===== src/rtl/vga_sync_to_count.sv =====
// vga_sync_to_count
// Rebuilds column/row counters from a porch-adjusted Hsync/Vsync stream.
// A rising edge on Vsync marks the start of a frame. Each frame's length is
// checked against the expected raster. Lock is reported once two consecutive
// frames agree. While locked, the counters flywheel across a limited number
// of missing Vsync edges.
//
// Ports:
//   i_Clk          pixel clock, all logic on the rising edge
//   i_Reset        synchronous active-high reset
//   i_Hsync        incoming horizontal sync (low = pulse)
//   i_Vsync        incoming vertical sync (low = pulse)
//   o_Hsync        i_Hsync delayed one clock, aligned to the counts
//   o_Vsync        i_Vsync delayed one clock, aligned to the counts
//   o_Col_Count    recovered column, 0..TOTAL_COLS-1
//   o_Row_Count    recovered row, 0..TOTAL_ROWS-1
//   o_Frame_Start  one-clock pulse in the cycle the counts read (0,0)
//   o_Locked       high while the recovery is LOCKED
//   o_Sync_Err     one-clock pulse on frame-length mismatch or missed Vsync
module vga_sync_to_count #(
    parameter int TOTAL_COLS = 800,
    parameter int TOTAL_ROWS = 525,
    parameter int MISS_LIMIT = 2
) (
    input  logic       i_Clk,
    input  logic       i_Reset,
    input  logic       i_Hsync,
    input  logic       i_Vsync,
    output logic       o_Hsync,
    output logic       o_Vsync,
    output logic [9:0] o_Col_Count,
    output logic [9:0] o_Row_Count,
    output logic       o_Frame_Start,
    output logic       o_Locked,
    output logic       o_Sync_Err
);

    localparam logic [9:0] COL_LAST = 10'(TOTAL_COLS - 1);
    localparam logic [9:0] ROW_LAST = 10'(TOTAL_ROWS - 1);
    localparam logic [3:0] MISS_MAX = 4'(MISS_LIMIT);

    typedef enum logic [1:0] {
        UNLOCKED = 2'd0,
        ACQUIRE  = 2'd1,
        LOCKED   = 2'd2
    } state_t;

    state_t     state, state_nxt;
    logic       prev_vsync;
    logic [2:0] miss, miss_nxt;
    logic [3:0] miss_inc;
    logic [9:0] col, row, col_nxt, row_nxt, col_adv, row_adv;
    logic       vsync_rise, line_end, frame_end;
    logic       frame_start_nxt, sync_err_nxt;

    // prev_vsync resets high, so a Vsync already high at reset release
    // is not taken as a frame start.
    assign vsync_rise = i_Vsync & ~prev_vsync;
    assign line_end   = (col == COL_LAST);
    assign frame_end  = line_end && (row == ROW_LAST);
    assign miss_inc   = {1'b0, miss} + 4'd1;

    // Free-running raster advance, used whenever no edge or wrap rule
    // overrides it.
    always_comb begin
        col_adv = line_end ? 10'd0 : col + 10'd1;
        row_adv = row;
        if (frame_end)
            row_adv = 10'd0;
        else if (line_end)
            row_adv = row + 10'd1;
    end

    always_comb begin
        state_nxt       = state;
        miss_nxt        = miss;
        col_nxt         = col_adv;
        row_nxt         = row_adv;
        frame_start_nxt = 1'b0;
        sync_err_nxt    = 1'b0;
        case (state)
            UNLOCKED: begin
                col_nxt = 10'd0;
                row_nxt = 10'd0;
                if (vsync_rise) begin
                    state_nxt       = ACQUIRE;
                    frame_start_nxt = 1'b1;
                end
            end
            ACQUIRE, LOCKED: begin
                // A Vsync edge wins over the natural wrap in the same cycle.
                if (vsync_rise) begin
                    col_nxt         = 10'd0;
                    row_nxt         = 10'd0;
                    frame_start_nxt = 1'b1;
                    if (frame_end) begin
                        state_nxt = LOCKED;
                        miss_nxt  = 3'd0;
                    end else begin
                        state_nxt    = ACQUIRE;
                        sync_err_nxt = 1'b1;
                    end
                end else if (frame_end) begin
                    // The frame ran out with no Vsync edge. Counts already
                    // wrap to (0,0) through the advance logic.
                    sync_err_nxt = 1'b1;
                    if (state == LOCKED && miss_inc < MISS_MAX) begin
                        miss_nxt        = miss_inc[2:0];
                        frame_start_nxt = 1'b1;
                    end else begin
                        state_nxt = UNLOCKED;
                        miss_nxt  = 3'd0;
                    end
                end
            end
            default: begin
                state_nxt = UNLOCKED;
                col_nxt   = 10'd0;
                row_nxt   = 10'd0;
            end
        endcase
    end

    always_ff @(posedge i_Clk) begin
        if (i_Reset) begin
            state         <= UNLOCKED;
            miss          <= 3'd0;
            prev_vsync    <= 1'b1;
            col           <= 10'd0;
            row           <= 10'd0;
            o_Hsync       <= 1'b1;
            o_Vsync       <= 1'b1;
            o_Frame_Start <= 1'b0;
            o_Locked      <= 1'b0;
            o_Sync_Err    <= 1'b0;
        end else begin
            state         <= state_nxt;
            miss          <= miss_nxt;
            prev_vsync    <= i_Vsync;
            col           <= col_nxt;
            row           <= row_nxt;
            o_Hsync       <= i_Hsync;
            o_Vsync       <= i_Vsync;
            o_Frame_Start <= frame_start_nxt;
            o_Locked      <= (state_nxt == LOCKED);
            o_Sync_Err    <= sync_err_nxt;
        end
    end

    assign o_Col_Count = col;
    assign o_Row_Count = row;

endmodule


===== config.mk =====
export PLATFORM = asap7
export DESIGN_NAME = vga_sync_to_count
export DESIGN_NICKNAME = d
export VERILOG_FILES = /design/src/rtl/vga_sync_to_count.sv
export SDC_FILE = /design/constraint.sdc
export NUM_CORES = 1
export LEC_CHECK = 0
export BUFFER_PORTS_ARGS = -buffer_cell BUFx2_ASAP7_75t_R
export CAP_MARGIN = 20
export CORE_ASPECT_RATIO = 1.25
export CORE_MARGIN = 2
export CORE_UTILIZATION = 50
export CORNER = BC
export DETAILED_ROUTE_END_ITERATION = 10
export GPL_TIMING_DRIVEN = 0
export PLACE_DENSITY = 0.72
export SKIP_LAST_GASP = 1
export SYNTH_ARGS = -nofsm -noshare
export SYNTH_HDL_FRONTEND = slang
export SYNTH_SLANG_ARGS = --single-unit

===== constraint.sdc =====
# times in ps, capacitances in fF
create_clock -name i_Clk -period 424 [get_ports i_Clk]
set_clock_uncertainty 10 [all_clocks]
set_input_delay 84.8 -clock i_Clk [delete_from_list [all_inputs] [get_ports i_Clk]]
set_output_delay 84.8 -clock i_Clk [all_outputs]
set_load 2 [all_outputs]

**Word level (Yosys, flattened, before mapping)**

Cells that the tools add are included.

- Register bits after elaboration: 30
- Input port bits: 4
- Logic and storage cells: 47

- $add $sub $neg: 3
- Order comparisons: 1
- Bitwise gates (word level): 3
- Reductions and logical operators: 8
- Eq/ne operators: 5
- Muxes and demuxes: 18

Operators by type and width:

| kind | number |
|---|---|
| $add A10 B1 Y10 const B | 2 |
| $eq A10 B10 Y1 const B | 2 |
| $mux W3 | 4 |
| $mux W2 | 5 |
| $reduce_or A4 Y1 | 2 |
| $mux W1 | 7 |
| $add A3 B1 Y4 const B | 1 |
| $eq A2 B2 Y1 const B | 2 |
| $lt A4 B2 Y1 const B | 1 |
| $pmux W2 S2 | 1 |
| $reduce_or A2 Y1 | 2 |
| $eq A2 B1 Y1 const B | 1 |
| $logic_and A1 B1 Y1 | 2 |
| $logic_not A2 Y1 | 1 |
| $not A1 Y1 | 2 |
| $pmux W1 S2 | 1 |
| $reduce_and A2 Y1 | 1 |
| $and A1 B1 Y1 | 1 |

**Longest topological paths before layout**

Gate-level depths: netlist of the first run.

- Depth in word-level cells: 8
- Gate-level depth with buffers: 6

**Worst setup path after synthesis of the first run**

No wires, ideal clock.

- Path type: register -> register
- From: register col[4] (netlist: o_Col_Count[4])
- To: register row[1] (netlist: o_Row_Count[1])
- Clock period less this slack: 213.4 ps
- Buffers on the path: 2
- Setup slack: 210.6 ps
- Required time: 398.8 ps
- Arrival time: 188.2 ps
- Setup time: 15.2 ps
- Cell stages (with the launch flop): 7
- Path through: DFFHQNx1 > OR5x1 > BUFx6f > OR4x1 > BUFx6f > XNOR2x2 > AND3x2

- Word-level cells in the longest chain between the ends: 3

Ends and longest elaborated chain:

| element | line | RTL |
|---|---|---|
| start, declared | 52 | `logic [9:0] col, row, col_nxt, row_nxt, col_adv, row_adv;` |
| start signal, assigned | 140 | `col <= col_nxt;` |
| $eq A10 B10 Y1 (*) | 59 | `assign line_end = (col == COL_LAST);` |
| $logic_and A1 B1 Y1 | 60 | `assign frame_end = line_end && (row == ROW_LAST);` |
| $reduce_or A4 Y1 (no source line) | n/a |  |
| end signal, assigned | 141 | `row <= row_nxt;` |
| end, declared | 52 |  |

Mark *: on every way between the ends. The rest lies on a longest branch, timed or not.
A chain may end at the register's enable or synchronous reset.

**Worst setup path after layout of the first run**

- From: register row[1] (netlist: o_Row_Count[1])
- To: output o_Row_Count[1]

RTL lines:

| element | line | RTL |
|---|---|---|
| end, declared | 32 | `output logic [9:0] o_Row_Count,` |

No word-level cell between the ends.

==> results.txt, run 1 <==
status: finished, final reports clean
die area: 112 um2
Internal: 142 uW
clk root buf: BUFx2
vias in the first global route: 1511
Max VDD drop: 4810 uV
Sw Share: 21.2%
CP arrival: 137 ps
RSZ-0062 raised after global routing: no
Yosys reg bits: 27
most frequent cells after synthesis: 27 x DFFHQNx1, 27 x INVx1, 11 x AND3x1
Setup WS post-layout: 192 ps
Die Wd: 9.86 um
DP Worst Slack: 193 ps
GR Layer Usage M4: 1.83%
Clock Latency Late Sink: 39 ps
Vias/cell: 6.25
register area share after synthesis: 36.6%
core area: 40.6 um2
Worst slew margin: 85.3%
Post-CTS Setup Bufs: 0
M2 Use GR: 8.62%
period utilisation layout: 54.8%
crit path max fanout: 6
CTS buffer count: 3
MaxCap Viol Count: 0
post-route minimum period: 232 ps
clk sinks: 27
register share of total power: 54.3%
Worst-path clk slew: 37 ps
buffer depth of the longest clock path: 2
Std-Cell Rows: 26
setup violators final: 0
Routed WL per cell: 1.69 um
fmax: 4310 MHz
post-synth top area share: 36.6%
DR vias: 1568
placed wire-length estimate: 342 um
Pleak: 15.9 nW
First-pass DRT Iterations: 3
ANT cells: 0
share of flip-flops with an asynchronous set or reset: 0%
share of layout cells above drive strength 1: 38.7%
top cells by area, synth: DFFHQNx1 37%, INVx1 5.5%, AND3x1 4.5%
Worst setup EP type: primary output
Pwr Density: 7030 mW/mm2
Initial Utilization: 53.0%
Total Power: 180 uW
Yosys warnings: 1
Mapped Cells: 168
Synth Net Count: 172
WS Path Type: register to primary output
part of the power in the clock network: 40.8%
GR Util M3: 10.6%
Placer Congestion: 0.499
Layout area overhead: 19.3%
port bufs: 27
final setup TNS: 0 ps
Post-Syn Area: 21.5 um2
boundary pin count: 29
first-pass GRT wire length: 689 um
hold buffer count at cts: 0
combinational share of power: 4.8%
Hold WC Path Type: register to register
Netlist cell types: 27
Slew Limit Fails: 0
worst-margin pin slew: 47.0 ps
die height: 11.3 um
syn avg cell area: 0.128 um2
H-tree depth: 1
Final Hold Viols: 0
Fillers: 239
CTS tree: done
Detail Route Antenna Nets: 0
Initial DRC Count: 45
largest net degree at the start of global routing: 17
total net switching power: 38.2 uW
Synth area leader: DFFHQNx1
total track usage: 4.65%
Synth Flop Type: DFFHQNx1
cts repair resizes: 0
Worst setup SP type: register
Congestion Overflow GR: 0
most crowded layer after global routing: M3
Util after Layout: 63.2%
drt drc: 0
final-stage net count: 204
Worst Path Required: 329 ps
routed wire length: 424 um
-- worst paths after layout --
path,endpoint,slack (ps),cells past startpoint,from
max,o_Row_Count[1],192,2,o_Row_Count[1]$_SDFFE_PP0P_
max reg2reg,o_Row_Count[5]$_SDFFE_PP0P_,200,6,o_Col_Count[0]$_SDFF_PP0_
min,o_Col_Count[0]$_SDFF_PP0_,41,1,o_Col_Count[0]$_SDFF_PP0_
min reg2reg,o_Col_Count[0]$_SDFF_PP0_,41,1,o_Col_Count[0]$_SDFF_PP0_
-- cell type report --
cell class	count	area [um2]	area share (%)
plain buffers	10	0.889	3.47
clock buffers	4	0.656	2.56
inverters	27	1.18	4.61
multi-input cells	104	11.5	45.1
flip-flops and latches	27	7.87	30.7
well taps	52	1.52	5.92
repair buffers	27	1.97	7.68
-- stage by stage --
stage	hold WS (ps)	instances	area, um2
after global placement	37.8	247	25.0
final	41.2	251	25.6
after detailed placement	38.8	247	25.0
after floorplan	35.2	168	21.5
after CTS	40.6	251	25.6
after global routing	42.2	251	25.6
-- placed cells by master, fill, tap and decap left out --
cell / count
XNOR2x2: 5
BUFx24: 1
DFFHQNx1: 27
OR3x1: 10
OAI21x1: 6
INVx1: 27
OA21x2: 2
NOR2x1: 4
AO31x2: 4
AND3x1: 11
AO21x1: 1
AND3x2: 2
OR5x1: 8
OR4x1: 8
AND4x1: 2
BUFx2: 37
AND2x2: 4
AND4x2: 8
BUFx3: 1
XOR2x2: 1
AO32x1: 3
OR2x2: 9
OA211x2: 1
NAND2x1: 8
BUFx6f: 2
NOR3x1: 5
NAND3x1: 1
AND5x1: 1
-- logic make-up (layout without fill, tap and decap cells) --
logic type	after synthesis	count (layout)	share of synthesized area [%]
simple gates	81	81	38.1
buf+inv	37	68	9.63
flops	27	27	36.6
compound gates	17	17	11.1
xor+xnor	6	6	4.48
-- routing by layer --
metal	up-vias	routed length, um
M6	0	0
M2	831	151
M7	-	0
M1	648	-
M3	71	228
M5	0	15
M4	18	28
-- worst max-delay path: stages, from the launching register on --
cell and delay [ps]:
DFFHQNx1 56, INVx1 22, BUFx2 20
-- power by group through the flow --
stage               clock (mW)  combinational (mW)  sequential, mW
floorplan                    0             0.00661           0.101
global placement             0             0.00858           0.102
detailed placement           0             0.00874           0.102
CTS                     0.0740             0.00876          0.0980
global route            0.0763             0.00914          0.0981
finish                  0.0736             0.00871          0.0980
Note: power is estimated with default switching activity, not from simulation.
==> inputs of run 2 (changes only) <==
- ABC_AREA: not set -> 1
- PLACE_DENSITY: 0.72 -> 0.71
- clock period: 424 -> 215 ps (I/O delays scaled with it)
==> results.txt, run 2 <==
status: finished, final reports clean
Initial DRC Count: 5 (-89%)
Synth Flop Type: DFFHQNx1
share of flip-flops with an asynchronous set or reset: 0% (unchanged)
Placer Congestion: 0.509 (+1.9%)
die height: 11.8 um (+3.8%)
register area share after synthesis: 32.6% (-4.0 points)
M4 WL: 26 um (-7.1%)
CP max stage cell: DFFHQNx1
drt drc: 0 (unchanged)
reg2reg end: o_Locked$_SDFF_PP0_
CP arrival: 223 ps (+86 ps)
Detail Route Antenna Nets: 0 (unchanged)
Synth area leader: DFFHQNx1
CP max stage delay: 58 ps (+2 ps)
CP Depth: 8 (+6)
Reg area: 7.87 um2 (unchanged)
Mapped Cells: 192 (+14%)
Final Hold Viols: 0 (unchanged)
total track usage: 4.25% (-0.40 points)
boundary pin count: 29 (unchanged)
core area: 46.5 um2 (+15%)
post-route minimum period: 203 ps
fmax: 4920 MHz
Worst slew margin: 86.0% (+0.73 points)
Initial Utilization: 51.8% (-1.2 points)
Yosys warnings: 1 (unchanged)
First-pass DRT Iterations: 3 (unchanged)
Worst setup SP type: register
final-stage net count: 230 (+13%)
Post-CTS Setup Bufs: 0 (unchanged)
worst-margin pin slew: 44.7 ps (-2.34 ps)
M3 WL: 207 um (-9.2%)
vias in the first global route: 1551 (+2.6%)
RSZ-0062 raised after global routing: no
M2 WL: 151 um (unchanged)
Hold WC Path Type: input port to register
routed wire length: 401 um (-5.4%)
Layout area overhead: 16.7%
Netlist cell types: 28 (+3.7%)
final setup TNS: 0 ps (unchanged)
CP Capture Point: o_Locked$_SDFF_PP0_
setup violators final: 0 (unchanged)
top-count cell post-synth: INVx1
top cells by area, synth: DFFHQNx1 33%, NAND2x1 9.4%, NOR2x1 9.1%
Pwr Density: 10600 mW/mm2 (+51%)
crit path max fanout: 6 (unchanged)
Yosys reg bits: 27 (unchanged)
placed wire-length estimate: 339 um (-0.79%)
CTS tree: done
Die Wd: 10.2 um (+3.5%)
WS Path Type: register to register
Worst Path Required: 235 ps (-95 ps)
CP Cell Sequence: NOR3x2 -> NAND2x2 -> INVx3 -> NAND2x2 -> NOR2x2 -> NAND2x2 -> NOR2x2 -> NOR2x2
MaxCap Viol Count: 0 (unchanged)
ANT cells: 0 (unchanged)
Pleak: 16.9 nW (+6.0%)
Hold Path Stages: 2 (+1)
CP top delay family: simple AND/OR/NAND/NOR gates
Hold Startpoint: i_Hsync
buffer depth of the longest clock path: 2 (unchanged)
most frequent cells in the layout: 34 x BUFx2, 30 x INVx1, 27 x DFFHQNx1
syn avg cell area: 0.126 um2 (-1.8%)
Slew Limit Fails: 0 (unchanged)
H-tree depth: 1 (unchanged)
Worst-path clk slew: 33 ps (-3 ps)
period utilisation layout: 94.6%
commonest non-fill, non-tap cell in the layout: BUFx2
most frequent cells after synthesis: 30 x INVx1, 27 x DFFHQNx1, 26 x NAND2x1
Clock Latency Late Sink: 38 ps (about the same)
first-pass GRT wire length: 670 um (-2.8%)
Post-Syn Area: 24.1 um2 (+12%)
port bufs: 28 (+3.7%)
Vias/cell: 5.43 (-13%)
clk root buf: BUFx2
Total Power: 298 uW (+65%)
Max VDD drop: 2620 uV (-45%)
die area: 120 um2 (+7.5%)
Routed WL per cell: 1.43 um (-16%)
reg2reg path depth: 8 (+2)
Congestion Overflow GR: 0 (unchanged)
Util after Layout: 60.5% (-2.7 points)
RR Startpoint: o_Col_Count[1]$_SDFF_PP0_
crit path from: o_Col_Count[1]$_SDFF_PP0_
R2R setup slack: 12 ps (-188 ps)
Worst setup EP type: register
clk sinks: 27 (unchanged)
DR vias: 1525 (-2.7%)
Fillers: 278 (+16%)
Top Metal Used: M5
largest net degree at the start of global routing: 15 (-2)
Synth Net Count: 196 (+14%)
post-synth top area share: 32.6% (-4.0 points)
share of layout cells above drive strength 1: 32.0% (-6.7 points)
worst path bufs/invs: 1 (-1)
Hold WS: 6.05 ps (-35.1 ps)
Std-Cell Rows: 28 (+7.7%)
Multi-input gate area: 14.1 um2 (+22%)
CTS buffer count: 3 (unchanged)
==> run 2: cell types whose count changed after synthesis, moves of 6 or more <==
cell and delta:
NOR2x1 +21, OR4x1 -7, OR5x1 -8, NAND2x1 +18
OR3x1 -9, NAND3x1 +6, NAND2x2 +7, AND3x1 -6
AND4x2 -8, AOI21x1 +12, BUFx2 -6, AO21x1 +6
OR2x2 -7
==> run 2: through the flow <==
step           instances  setup WS (ps)  area (um2)
5_1_grt              281          0.843        28.2
3_3_place_gp         276           14.5        27.8
3_5_place_dp         276           12.2        27.8
6_report             281           11.5        28.2
2_1_floorplan        192           23.1        24.1
4_1_cts              280           11.1        28.1
==> run 2: worst min path at each step <==
stage | end | slack (ps)
finish | o_Hsync$_SDFF_PP1_ | 6
global route | o_Hsync$_SDFF_PP1_ | 4
CTS | miss[0]$_SDFFE_PP0P_ | 0.5
detailed placement | o_Col_Count[7]$_SDFF_PP0_ | 42
global placement | miss[0]$_SDFFE_PP0P_ | 40
floorplan | miss[0]$_SDFFE_PP0P_ | 28
==> run 2: layout make-up <==
class	instances	area share (%)
clock buffer	4	1.04
inverter	36	6.32
sequential	27	28.0
timing repair buffer	29	7.51
multi-input combinational	126	50.1
buffer	3	1.29
tap	56	5.80
==> run 2: logic make-up after synthesis <==
group                     after synthesis  synth area share [%]
and+or+nand+nor                        93                  41.8
AOI/OAI and AO/OA                      28                  13.3
xor gates and xnor gates                5                  3.33
buffers and inverters                  39                  8.89
DFF                                    27                  32.6
==> run 2: where the power goes <==
part	switching, mW	total [mW]	internal (mW)	leakage [nW]
clock network	0.0578	0.0829	0.0251	0.174
logic	0.0145	0.0229	0.00841	12.3
registers	0.00191	0.193	0.191	4.40
total	0.0742	0.298	0.224	16.9
==> run 2: repair_timing <==
action,CTS,global route
endpoints found under the hold margin,0,1
hold buffers,0,1
resized for setup,0,0
==> run 2: per-layer routing <==
| metal | vias to the layer above | GRT usage [%] |
|---|---|---|
| M1 | 656 | - |
| M2 | 800 | 8.03 |
| M3 | 51 | 9.36 |
| M4 | 18 | 1.76 |
| M5 | 0 | 1.31 |
| M6 | 0 | 0 |
| M7 | - | 0 |
==> run 2: worst register-to-register path, stage delays in order (launching register included) <==
cell and delay [ps]:
DFFHQNx1 58, NOR3x2 22, NAND2x2 22, INVx3 8, NAND2x2 20, NOR2x2 22
NAND2x2 16, NOR2x2 11, NOR2x2 7
==> inputs of run 3 (changes only) <==
- REMOVE_ABC_BUFFERS: not set -> 1
==> results.txt, run 3 (synthesized netlist as in run 2, its figures left out) <==
Worst slew margin: 86.0% (about the same)
drt drc: 0 (unchanged)
Vias/cell: 5.49 (+1.1%)
worst-margin pin slew: 44.9 ps (+0.253 ps)
Worst Path Required: 237 ps (+2 ps)
port bufs: 28 (unchanged)
Fillers: 267 (-4.0%)
share of layout cells above drive strength 1: 32.6% (+0.60 points)
First-pass DRT Iterations: 2 (-1)
Initial DRC Count: 36 (+31)
Worst setup EP type: register
H-tree depth: 1 (unchanged)
MaxCap Viol Count: 0 (unchanged)
Pwr Density: 10600 mW/mm2 (-0.14%)
Worst setup SP type: register
Congestion Overflow GR: 0 (unchanged)
clk sinks: 27 (unchanged)
period utilisation layout: 94.4% (-0.22 points)
crit path max fanout: 7 (+1)
status: finished, final reports clean
core area: 46.5 um2 (unchanged)
buffer depth of the longest clock path: 2 (unchanged)
Total Power: 300 uW (+0.53%)
die area: 120 um2 (unchanged)
Multi-input gate area: 14.1 um2 (unchanged)
first-pass GRT wire length: 697 um (+4.0%)
total track usage: 4.41% (+0.17 points)
Max VDD drop: 2990 uV (+14%)
DR vias: 1553 (+1.8%)
Reg area: 7.87 um2 (unchanged)
CP arrival: 225 ps (about the same)
Worst-path clk slew: 34 ps (about the same)
fmax: 4930 MHz (+0.23%)
CTS buffer count: 3 (unchanged)
clk root buf: BUFx2
CTS tree: done
ANT cells: 0 (unchanged)
routed wire length: 406 um (+1.2%)
Hold WC Path Type: input port to register
Finished Layout Cells: 283 (+0.71%)
vias in the first global route: 1584 (+2.1%)
Slew Limit Fails: 0 (unchanged)
Layout area overhead: 17.5%
commonest non-fill, non-tap cell in the layout: BUFx2
Pleak: 17.3 nW (+2.2%)
most frequent cells in the layout: 33 x BUFx2, 30 x INVx1, 27 x DFFHQNx1
boundary pin count: 29 (unchanged)
die height: 11.8 um (unchanged)
setup violators final: 0 (unchanged)
placed wire-length estimate: 338 um (-0.47%)
Placed Cells: 273 (-1.1%)
largest net degree at the start of global routing: 15 (unchanged)
DP Worst Slack: -12.1 ps (-24.3 ps)
Std-Cell Rows: 28 (unchanged)
Routed WL per cell: 1.43 um (+0.53%)
final setup TNS: 0 ps (unchanged)
RSZ-0062 raised after global routing: no
post-route minimum period: 203 ps (-0.476 ps)
WS Path Type: register to register
Detail Route Antenna Nets: 0 (unchanged)
Die Wd: 10.2 um (unchanged)
final-stage net count: 232 (+0.87%)
Initial Utilization: 51.8% (unchanged)
Final Hold Viols: 0 (unchanged)
Setup WS post-layout: 12.0 ps (+0.476 ps)
Placer Congestion: 0.514 (+1.0%)
Clock Latency Late Sink: 38 ps (about the same)
==> run 3: through the flow <==
stage	hold WS [ps]	area, um2	util (%)
floorplan	27.7	23.8	-
global placement	41.0	27.4	58.9
detailed placement	41.0	27.4	58.9
CTS	6.01	28.3	60.9
global route	5.01	28.3	60.9
finish	6.32	28.3	60.9
==> run 3: worst max-delay path: stages (launching register included) <==
cell	delay [ps]
DFFHQNx1	57
NOR3x2	22
NAND2x2	21
INVx3	8
NAND2x2	17
BUFx6f	17
NAND2x2	12
AO21x1	20
NOR2x1	7
==> run 3: final cells by class <==
class / count / area share, %
Multi-Input combinational cell: 126 / 49.7
Sequential cell: 27 / 27.8
Timing Repair Buffer: 34 / 9.41
Inverter: 36 / 6.28
Tap cell: 56 / 5.76
Clock buffer: 4 / 1.03
==> run 3: where the power goes <==
part / internal, mW / switching [mW] / total [mW]
registers: 0.191 / 0.00197 / 0.193
logic: 0.00842 / 0.0147 / 0.0231
clock network: 0.0251 / 0.0591 / 0.0842
total: 0.224 / 0.0757 / 0.300
==> run 3: worst paths after layout <==
| kind | start | to | slack, ps | cells past startpoint |
|---|---|---|---|---|
| max | o_Col_Count[1]$_SDFF_PP0_ | o_Col_Count[7]$_SDFF_PP0_ | 12 | 8 |
| min | i_Hsync | o_Hsync$_SDFF_PP1_ | 6 | 2 |
| max reg2reg | o_Col_Count[1]$_SDFF_PP0_ | o_Col_Count[7]$_SDFF_PP0_ | 12 | 8 |
| min reg2reg | miss[0]$_SDFFE_PP0P_ | miss[0]$_SDFFE_PP0P_ | 42 | 2 |
==> run 3: what timing repair did <==
action / in CTS / in global routing
setup buffers: 5 / 0
endpoints found under the setup margin: 11 / 0
gates resized for setup: 0 / 0
hold buffers: 1 / 0
endpoints found under the hold margin: 1 / 0
==> run 3: per-layer routing <==
metal | track usage, % | up-vias | wire length (um)
M1 | - | 659 | -
M2 | 8.76 | 819 | 151
M3 | 9.72 | 59 | 209
M4 | 1.73 | 16 | 36
M5 | 1.00 | 0 | 9
M6 | 0 | 0 | 0
M7 | 0 | - | 0
